--- src/rtl/reaction_timer.sv ---
// Reaction-time trial: random pre-stimulus delay, LED stimulus, then millisecond measurement
// of the button response, reporting the result, a false start or a timeout.
module reaction_timer #(
    parameter int unsigned CLKS_PER_MS  = 50000,
    parameter int unsigned MIN_DELAY_MS = 1000,
    parameter int unsigned RAND_BITS    = 10,
    parameter int unsigned MAX_MS       = 9999,
    parameter int unsigned MS_W         = 14
) (
    input  logic            clk,
    input  logic            rst,
    input  logic            start,
    input  logic            btn,
    output logic            led,
    output logic            busy,
    output logic            done,
    output logic            early,
    output logic            timeout,
    output logic [MS_W-1:0] result_ms
);
    localparam int unsigned PRE_W = (CLKS_PER_MS > 1) ? $clog2(CLKS_PER_MS) : 1;
    localparam int unsigned DLY_W = $clog2(MIN_DELAY_MS + (1 << RAND_BITS));

    localparam logic [PRE_W-1:0] PreLast = PRE_W'(CLKS_PER_MS - 1);
    localparam logic [DLY_W-1:0] DlyMin  = DLY_W'(MIN_DELAY_MS);
    localparam logic [DLY_W-1:0] DlyOne  = DLY_W'(1);
    localparam logic [MS_W-1:0]  MsLast  = MS_W'(MAX_MS - 1);
    localparam logic [MS_W-1:0]  MsMax   = MS_W'(MAX_MS);
    localparam logic [15:0]      LfsrSeed = 16'hACE1;
    localparam logic [15:0]      LfsrTaps = 16'hB400;

    typedef enum logic [2:0] {
        StIdle,
        StWait,
        StLit,
        StResult,
        StEarly,
        StTimeout
    } state_e;

    state_e            state_q, state_d;
    logic [PRE_W-1:0]  presc_q, presc_d;
    logic [DLY_W-1:0]  delay_q, delay_d;
    logic [MS_W-1:0]   ms_q, ms_d;
    logic [15:0]       lfsr_q, lfsr_d;
    logic              btn_meta_q, btn_s_q, btn_dly_q;
    logic              led_q, led_d;
    logic              busy_q, busy_d;
    logic              done_q, done_d;
    logic              early_q, early_d;
    logic              timeout_q, timeout_d;
    logic [MS_W-1:0]   result_q, result_d;
    logic              tick;
    logic              btn_rise;

    // Only the synchronized rising edge counts, so a button still held from the
    // start release cannot register as a press.
    assign btn_rise = btn_s_q & ~btn_dly_q;
    assign tick     = (presc_q == PreLast);

    always_comb begin
        lfsr_d    = {1'b0, lfsr_q[15:1]} ^ (lfsr_q[0] ? LfsrTaps : 16'h0000);
        presc_d   = tick ? '0 : presc_q + 1'b1;
        state_d   = state_q;
        delay_d   = delay_q;
        ms_d      = ms_q;
        done_d    = 1'b0;
        early_d   = early_q;
        timeout_d = timeout_q;
        result_d  = result_q;

        unique case (state_q)
            StIdle, StResult, StEarly, StTimeout: begin
                if (start) begin
                    state_d   = StWait;
                    delay_d   = DlyMin + DLY_W'(lfsr_q[RAND_BITS-1:0]);
                    presc_d   = '0;
                    early_d   = 1'b0;
                    timeout_d = 1'b0;
                    result_d  = '0;
                end
            end
            StWait: begin
                if (btn_rise) begin
                    state_d  = StEarly;
                    early_d  = 1'b1;
                    result_d = '0;
                    done_d   = 1'b1;
                end else if (tick) begin
                    if (delay_q == DlyOne) begin
                        state_d = StLit;
                        presc_d = '0;
                        ms_d    = '0;
                    end else begin
                        delay_d = delay_q - 1'b1;
                    end
                end
            end
            StLit: begin
                // A press on the same cycle as the final tick still reports completed ms.
                if (btn_rise) begin
                    state_d  = StResult;
                    result_d = ms_q;
                    done_d   = 1'b1;
                end else if (tick) begin
                    if (ms_q == MsLast) begin
                        state_d   = StTimeout;
                        timeout_d = 1'b1;
                        result_d  = MsMax;
                        done_d    = 1'b1;
                    end else begin
                        ms_d = ms_q + 1'b1;
                    end
                end
            end
            default: state_d = StIdle;
        endcase

        led_d  = (state_d == StLit);
        busy_d = (state_d == StWait) || (state_d == StLit);
    end

    always_ff @(posedge clk or posedge rst) begin
        if (rst) begin
            state_q    <= StIdle;
            presc_q    <= '0;
            delay_q    <= '0;
            ms_q       <= '0;
            lfsr_q     <= LfsrSeed;
            btn_meta_q <= 1'b0;
            btn_s_q    <= 1'b0;
            btn_dly_q  <= 1'b0;
            led_q      <= 1'b0;
            busy_q     <= 1'b0;
            done_q     <= 1'b0;
            early_q    <= 1'b0;
            timeout_q  <= 1'b0;
            result_q   <= '0;
        end else begin
            state_q    <= state_d;
            presc_q    <= presc_d;
            delay_q    <= delay_d;
            ms_q       <= ms_d;
            lfsr_q     <= lfsr_d;
            btn_meta_q <= btn;
            btn_s_q    <= btn_meta_q;
            btn_dly_q  <= btn_s_q;
            led_q      <= led_d;
            busy_q     <= busy_d;
            done_q     <= done_d;
            early_q    <= early_d;
            timeout_q  <= timeout_d;
            result_q   <= result_d;
        end
    end

    assign led       = led_q;
    assign busy      = busy_q;
    assign done      = done_q;
    assign early     = early_q;
    assign timeout   = timeout_q;
    assign result_ms = result_q;
endmodule

--- config.mk ---
export PLATFORM = asap7
export DESIGN_NAME = reaction_timer
export DESIGN_NICKNAME = d
export VERILOG_FILES = /design/src/rtl/reaction_timer.sv
export SDC_FILE = /design/constraint.sdc
export NUM_CORES = 1
export LEC_CHECK = 0
export BUFFER_PORTS_ARGS = -buffer_cell BUFx2_ASAP7_75t_R
export CORE_UTILIZATION = 55
export CORNER = BC
export CTS_BUF_LIST = BUFx4_ASAP7_75t_R BUFx8_ASAP7_75t_R
export CTS_CLUSTER_DIAMETER = 20
export CTS_CLUSTER_SIZE = 40
export DETAILED_ROUTE_END_ITERATION = 6
export PLACE_DENSITY = 0.77
export SYNTH_ARGS = -nofsm -noshare
export SYNTH_HDL_FRONTEND = slang
export SYNTH_SLANG_ARGS = --single-unit
--- constraint.sdc ---
# times in ps, capacitances in fF
create_clock -name clk -period 580 [get_ports clk]
set_clock_uncertainty 10 [all_clocks]
set_input_delay 58 -clock clk [delete_from_list [all_inputs] [get_ports clk]]
set_output_delay 58 -clock clk [all_outputs]
set_load 10 [all_outputs]
==> results_dict.tcl, run 1 <==
set metrics [dict create \
    run_status "complete, no violations" \
    clk_transition_reported_paths_ps 19 \
    yosys_warnings 1 \
    synth-xor-area-share_pct 5.29 \
    cts_resized 0 \
    io_pins 23 \
    overflow 0 \
    netlist_instances 404 \
    drt_drc_violations_left 0 \
    fp-row-count 38 \
    timing.slew.headroom_pct 49.2 \
    dpl.hpwl_um 706 \
    cellLeakagePower_nw 30.7 \
    portBuffers 22 \
    finalCritPeriodShare_pct 52.8 \
    period_needed_ps 306 \
    track_usage_pct 8.16 \
    pwr-share-comb_pct 46.6 \
    use_m3_pct 16.3 \
    area_growth_syn_to_layout_pct 13.3 \
    yosysTopAreaCell "DFFASRHQNx1" \
    h-tree-depth 3 \
    top_usage_layer "M2" \
    clk_root_buffer_cell "BUFx4" \
    ctsHoldBuffers 1 \
    syn_avg_cell_area_um2 0.151 \
    wire_per_inst_um 1.67 \
    antenna_cells 0 \
    cts_buffer_depth 2 \
    cts_made_buffers 9 \
    firstDrtPassIters 4 \
    rsz0062_at_grt "no" \
    use_m4_pct 2.45 \
    maxCapViolCount 0 \
    grt_start_max_net_pins 46 \
    drt_wl_total_um 979 \
    path_max_fanout 13 \
    routed_via_density 6.60 \
    numClockSinks 82 \
    core-area_um2 107 \
    synthDominantCellAreaShare_pct 51.0 \
    syn_area_um2 60.9 \
    arrival_ps 330 \
    grt_pass1_vias 3614 \
    synth_compound_area_share_pct 15.6 \
    power_frac_seq_pct 34.6 \
    synth_async_sr_flop_share_pct 100 \
    synthFlopType "DFFASRHQNx1" \
    internal_power_uw 380 \
    gp_congestion 0.546 \
    dp_slack_ps 281 \
    vias 3876 \
    synth_cell_types 34 \
    synth-simple-area-share_pct 22.3 \
    ant_nets 0 \
    setup_viol 0 \
    final_nets 510 \
    final_core_util_pct 64.2 \
    setup_tns_ps 0 \
    cts_setup_buffers 0 \
    grtUsagem2_pct 18.9 \
    fin_ws_ps 274 \
    worstSetupStartpointType "flip-flop" \
    max_freq_mhz 3270 \
    hold_viol_final 0 \
    die_x_um 12.5 \
    drive_gt1_share_pct 24.3 \
    endpoint_kind "flip-flop" \
    crit_type "flip-flop to flip-flop" \
    dieArea_um2 157 \
    power.density_nw_per_um2 9810 \
    worstPathRequired_ps 604 \
    p_clk_share_pct 18.8 \
    fin_hold_ws_ps 7.91 \
    start_util_pct 56.7 \
    peakVddDrop_v 0.00488 \
    yosys-top-cells-area "DFFASRHQNx1 (51%), AND3x1 (4.6%), AND2x2 (4.2%)" \
    switchingPower_uw 297 \
    p_sw_share_pct 43.9 \
    drt_iter0_drc 81 \
    fillers 574 \
    cts_tree "done" \
    die_h_um 12.5 \
    clk_latency_ps 49 \
    worst_slew_pin_slew_ps 163 \
    hp-class "input pin to flip-flop" \
    drv_slew 0 \
    synth_seq_cells 82 \
    synth_comb_area_leader "simple AND/OR/NAND/NOR gates" \
    synth_fa_ha_area_share_pct 0 \
    grt_pass1_wl_mm 1.63 \
    yosysSeqAreaShare_pct 51.0 \
]
==> layer usage <==
layer / part of all wire [%] / wire length, um / vias up
M7: 0 / 0 / -
M6: 0 / 0 / 0
M5: 1.9 / 19 / 0
M4: 9.6 / 94 / 19
M3: 50 / 494 / 216
M2: 38 / 371 / 2156
M1: - / - / 1485
==> Yosys cell counts (all sizes together) (5+ instances only) <==
cell type	n
NAND2	24
AND5	6
OR2	8
AND4	16
XNOR2	15
AND3	32
OAI21	13
OR3	12
INV	56
AOI21	10
BUF	14
AND2	30
AO21	27
NOR2	9
DFFASRHQN	82
OAI22	9
XOR2	5
OA21	18
==> flip-flops by register name (all words and copies together) (netlist names) <==
| register | flops |
|---|---|
| lfsr_q | 16 |
| timeout | 1 |
| btn_s_q | 1 |
| early | 1 |
| result_ms | 14 |
| delay_q | 11 |
| btn_meta_q | 1 |
| busy | 1 |
| led | 1 |
| ms_q | 14 |
| btn_dly_q | 1 |
| state_q | 3 |
| presc_q | 16 |
| done | 1 |
==> cell type report <==
type                       count  area (um2)  share of cell area (%)
sequential                    82        31.1                    45.0
clock buffer                  10        1.09                    1.58
inverter                      56        2.46                    3.57
tie                           82        3.59                    5.20
multi-input combinational    251        26.3                    38.1
timing repair buffer          24        1.76                    2.56
tap                           76        2.22                    3.21
clock inverter                 6       0.481                   0.697
==> stage by stage <==
step	cells	area, um2	total power, mW
3_3_place_gp	570	67.4	0.551
2_1_floorplan	485	64.5	0.522
4_1_cts	587	69.0	0.679
5_1_grt	587	69.0	0.701
6_report	587	69.0	0.677
3_5_place_dp	570	67.4	0.554
==> final timing paths <==
kind	start	to	slack, ps	cells after the start
setup / recovery	state_q[1]	ms_q[12]	274	7
hold / removal	btn	btn_meta_q	8	2
setup reg to reg	state_q[1]	ms_q[12]	274	7
hold reg to reg	btn_meta_q	btn_s_q	22	1
max in group asynchronous	rst	lfsr_q[5]	420	3
min in group asynchronous	rst	lfsr_q[9]	28	2
==> logic make-up after synthesis <==
family	after synthesis
and+or+nand+nor	144
AOI/OAI and AO/OA	87
DFF	82
buffers and inverters	70
xor gates and xnor gates	20
other	1
==> power by group through the flow <==
| stage | clock network [mW] | registers (mW) | logic (mW) |
|---|---|---|---|
| global placement | 0 | 0.238 | 0.312 |
| finish | 0.127 | 0.234 | 0.315 |
| floorplan | 0 | 0.235 | 0.287 |
| global route | 0.134 | 0.237 | 0.330 |
| CTS | 0.129 | 0.234 | 0.316 |
| detailed placement | 0 | 0.239 | 0.315 |
==> critical path: stages (launching register included) <==
cell         delay, ps
DFFASRHQNx1         56
INVx1               20
AND3x1              28
NAND2x1             44
AO32x1              51
AND5x1              43
XNOR2x2             24
AND2x2              14
==> cells in the final DEF, fill, tap and decap left out, types with 6 or more instances in the layout <==
master,n
AND2x2,29
AND3x1,32
AND4x1,16
AND5x1,6
AO21x1,27
AOI21x1,10
BUFx2,23
BUFx4,9
DFFASRHQNx1,82
INVx1,55
NAND2x1,24
NOR2x1,9
OA21x2,18
OAI21x1,13
OAI22x1,9
OR3x1,9
TIEHIx1,82
XNOR2x2,14
Note: power is estimated with default switching activity, not from simulation.
==> run 2: changes to the inputs <==
Clock period 580 ps to 290 ps, I/O delays scaled along.
==> run 2 against run 1 <==
Global-route usage is 0.10 points higher. Flip-flop and latch count stayed put. Setup slack worse by 260 ps. Critical path type unchanged.
==> results_dict.tcl, run 2 (synthesis results as in run 1) <==
set metrics [dict create \
    switchingPower_uw 589 \
    dpl.hpwl_um 721 \
    top_regs "lfsr_q (16), presc_q (16)" \
    finalCritPeriodShare_pct 95.1 \
    start_util_pct 56.7 \
    place_area_um2 68.5 \
    wl_m2_um 379 \
    track_usage_pct 8.27 \
    internal_power_uw 835 \
    vias 3966 \
    grt_pass1_vias 3735 \
    holdPathStages 4 \
    crit_type "flip-flop to flip-flop" \
    grt_start_max_net_pins 34 \
    power_frac_seq_pct 32.4 \
    pwr-share-comb_pct 46.8 \
    gp_congestion 0.522 \
    portBuffers 22 \
    cts_resized 0 \
    drive_gt1_share_pct 26.7 \
    cts_made_buffers 9 \
    antenna_cells 0 \
    period_needed_ps 276 \
    endpoint_kind "flip-flop" \
    layout.cells.non_filler 604 \
    wire_per_inst_um 1.63 \
    numClockSinks 82 \
    path_max_fanout 13 \
    final_cell_mix "DFFASRHQNx1 (82), TIEHIx1 (82), INVx1 (55)" \
    power.density_nw_per_um2 20100 \
    max_freq_mhz 3630 \
    p_clk_share_pct 20.9 \
    setup_tns_ps 0 \
    wl_m3_um 493 \
    core-area_um2 107 \
    worstSetupStartpointType "flip-flop" \
    clk_latency_ps 48 \
    dieArea_um2 157 \
    timing.slew.headroom_pct 70.3 \
    drt_iter0_drc 115 \
    arrival_ps 300 \
    hold_viol_final 0 \
    peakVddDrop_v 0.0117 \
    p_sw_share_pct 41.3 \
    io_pins 23 \
    drt_drc_violations_left 0 \
    die_h_um 12.5 \
    cts_buffer_depth 2 \
    run_status "complete, no violations" \
    route.m4.wl_um 90 \
    area_growth_syn_to_layout_pct 16.2 \
    reg2reg_depth 7 \
    drv_slew 0 \
    worstPathRequired_ps 314 \
    cellLeakagePower_nw 32.6 \
    grt_pass1_wl_mm 1.66 \
    firstDrtPassIters 4 \
    die_x_um 12.5 \
    routed_via_density 6.57 \
    clk_transition_reported_paths_ps 17 \
    rsz0062_at_grt "no" \
    h-tree-depth 3 \
    clk_root_buffer_cell "BUFx4" \
    drt_wl_total_um 982 \
    final_nets 527 \
    cts_tree "done" \
    final_cell_area_um2 70.8 \
    overflow 0 \
    maxCapViolCount 0 \
    worst_slew_pin_slew_ps 95.2 \
    dp_slack_ps 18.0 \
    fp-row-count 38 \
    setup_viol 0 \
    fin_hold_ws_ps 4.54 \
    fin_ws_ps 14.3 \
    ant_nets 0 \
    hp-class "input pin to flip-flop" \
    dp_cells 583 \
]
## run 2: cell count changes in the layout (fill, tap and decap cells not counted), sizes merged
cell,change
BUF,+22
INV,-5
## run 2: power by group through the flow
stage | Combinational (mW) | Clock, mW | Sequential, mW
2_1_floorplan | 0.574 | 0 | 0.470
3_3_place_gp | 0.657 | 0 | 0.468
3_5_place_dp | 0.664 | 0 | 0.469
4_1_cts | 0.667 | 0.301 | 0.461
5_1_grt | 0.696 | 0.313 | 0.466
6_report | 0.666 | 0.297 | 0.461
## run 2: stage by stage
stage	power [mW]	util [%]
finish	1.42	65.9
global route	1.47	65.9
CTS	1.43	65.8
detailed placement	1.13	63.7
global placement	1.13	63.7
floorplan	1.04	-
## run 2: layout make-up
cell class / count / area (um2)
fillers: 555 / 36.7
flip-flops and latches: 82 / 31.1
multi-input cells: 251 / 26.3
tie cells: 82 / 3.59
repair buffers: 41 / 3.19
inverters: 56 / 2.46
well taps: 76 / 2.22
clock buffers: 15 / 1.90
clock inverters: 1 / 0.0583
## run 2: what timing repair did
| action | in CTS | in global routing |
|---|---|---|
| setup buffers | 0 | 0 |
| hold endpoints to repair | 17 | 3 |
| hold buffers | 4 | 1 |
## run 2: routing by layer
layer | share of wire [%] | GRT usage [%]
M2 | 39 | 19.3
M3 | 50 | 16.4
M4 | 9.2 | 2.34
M5 | 1.9 | 2.77
M6 | 0 | 0
M7 | 0 | 0
## run 2: final timing paths
path	slack, ps	startpoint	endpoint
max in group asynchronous	179	rst	presc_q[2]
min in group asynchronous	14	rst	lfsr_q[12]
max reg2reg	14	delay_q[2]	ms_q[12]
min reg2reg	22	lfsr_q[10]	lfsr_q[9]
max	14	delay_q[2]	ms_q[12]
min	5	btn	btn_meta_q
## run 2: worst max-delay path, cell delays in order, from the launching register on
cell and delay [ps]:
DFFASRHQNx1 49, AND4x1 24, AND4x1 22, AND5x1 33, AO32x1 43, AND5x1 43, XNOR2x2 25, AND2x2 14
==> run 3: changes to the inputs <==
Clock period 290 ps to 349 ps, I/O delays scaled along.
==> run 3 against run 2 <==
Critical path depth unchanged. Setup slack better by 41 ps. Critical endpoint unchanged. Hold slack better by 4.2 ps. First-iteration DRC count is 2.6% lower. Register-to-register slack gained 41 ps. Highest routed layer unchanged.
==> results_dict.tcl, run 3 (synthesis results as in run 1) <==
set metrics [dict create \
    clk_root_buffer_cell "BUFx4" \
    dp_slack_ps 61.1 \
    drv_slew 0 \
    arrival_ps 318 \
    drt_wl_total_um 975 \
    numClockSinks 82 \
    die_x_um 12.5 \
    power_mw 1.13 \
    run_status "complete, no violations" \
    reg2reg_depth 7 \
    worstSetupStartpointType "flip-flop" \
    vias 3932 \
    hp-start "btn" \
    core-area_um2 107 \
    die_h_um 12.5 \
    worst_hold_path.endpoint "btn_meta_q" \
    hp-class "input pin to flip-flop" \
    r2r_slack_ps 56 \
    track_usage_pct 8.17 \
    io_pins 23 \
    layout.cells.non_filler 592 \
    max_freq_mhz 3410 \
    period_needed_ps 293 \
    cts_made_buffers 9 \
    firstDrtPassIters 4 \
    use_m4_pct 2.68 \
    top_regs "lfsr_q (16), presc_q (16)" \
    path_max_fanout 13 \
    gp_congestion 0.519 \
    use_m3_pct 15.8 \
    final_cell_mix "DFFASRHQNx1 (82), TIEHIx1 (82), INVx1 (55)" \
    cellLeakagePower_nw 31.1 \
    regToRegStartpoint "delay_q[1]" \
    hold_viol_final 0 \
    dpl.hpwl_um 711 \
    setup_viol 0 \
    timing.slew.headroom_pct 39.3 \
    grt_pass1_wl_mm 1.64 \
    peakVddDrop_v 0.00684 \
    final_nets 515 \
    clk_transition_reported_paths_ps 19 \
    start_util_pct 56.7 \
    top_usage_layer "M2" \
    cts_tree "done" \
    grt_pass1_vias 3579 \
    fp-row-count 38 \
    crit_type "flip-flop to flip-flop" \
    finalCritPeriodShare_pct 84.1 \
    drive_gt1_share_pct 25.0 \
    holdPathStages 4 \
    maxCapViolCount 0 \
    cts_setup_buffers 0 \
    antenna_cells 0 \
    fin_ws_ps 55.6 \
    wire_per_inst_um 1.65 \
    worstPathRequired_ps 373 \
    endpoint_kind "flip-flop" \
    routed_via_density 6.64 \
    worst_slew_pin_slew_ps 194 \
    clk_latency_ps 48 \
    dieArea_um2 157 \
    r2r_end "ms_q[12]" \
    startpoint "delay_q[1]" \
    rsz0062_at_grt "no" \
    fin_hold_ws_ps 8.76 \
    h-tree-depth 3 \
    area_growth_syn_to_layout_pct 14.0 \
    setup_tns_ps 0 \
    grtUsagem2_pct 19.7 \
    dp_cells 573 \
    drt_iter0_drc 112 \
    portBuffers 22 \
    drt_drc_violations_left 0 \
    cts_buffer_depth 2 \
    overflow 0 \
    grt_start_max_net_pins 56 \
    power.density_nw_per_um2 16300 \
    ant_nets 0 \
]
-- run 3: changes by cell type in the layout (fill, tap and decap cells not counted) --
cell / change
BUFx2: -2
BUFx3: -11
BUFx6f: +1
BUFx8: -4
INVx2: +1
INVx3: +2
INVx4: +1
-- run 3: worst max-delay path, stage by stage, from the launching register on --
cell	delay [ps]
DFFASRHQNx1	54
AND4x1	26
AND4x1	22
AND5x1	41
AO32x1	45
AND5x1	42
XNOR2x2	24
AND2x2	14
-- run 3: what timing repair did --
action / 4_1_cts / 5_1_grt
hold endpoints to repair: 1 / 0
gates resized for setup: 0 / 0
hold buffers: 3 / 0
-- run 3: where the power goes --
group,switching [mW],total [mW],internal (mW)
Combinational,0.318,0.532,0.214
Clock,0.120,0.208,0.0876
Sequential,0.0557,0.390,0.334
-- run 3: final cells by class --
class / instances / area [um2]
fill: 571 / 38.0
sequential: 82 / 31.1
multi-input combinational: 251 / 26.3
tie: 82 / 3.59
inverter: 56 / 2.46
timing repair buffer: 29 / 2.23
tap: 76 / 2.22
clock buffer: 11 / 1.20
clock inverter: 5 / 0.350
-- run 3: how the worst max path moves through the flow --
stage	end	slack [ps]	cells past startpoint
4_1_cts	ms_q[12]	57	7
6_report	ms_q[12]	56	7
5_1_grt	ms_q[12]	49	7
3_5_place_dp	ms_q[12]	61	7
3_3_place_gp	ms_q[12]	64	7
2_1_floorplan	presc_q[15]	72	7
-- run 3: routing by layer --
metal  up-vias  wire, um
M1        1495         -
M2        2203       379
M3         214       481
M4          20        97
M5           0        16
M6           0         0
M7           -         0
-- run 3: through the flow --
stage | utilization [%] | cell area, um2
5_1_grt | 64.6 | 69.5
3_3_place_gp | 63.0 | 67.7
6_report | 64.6 | 69.5
3_5_place_dp | 63.0 | 67.7
4_1_cts | 64.6 | 69.5
2_1_floorplan | - | 64.5
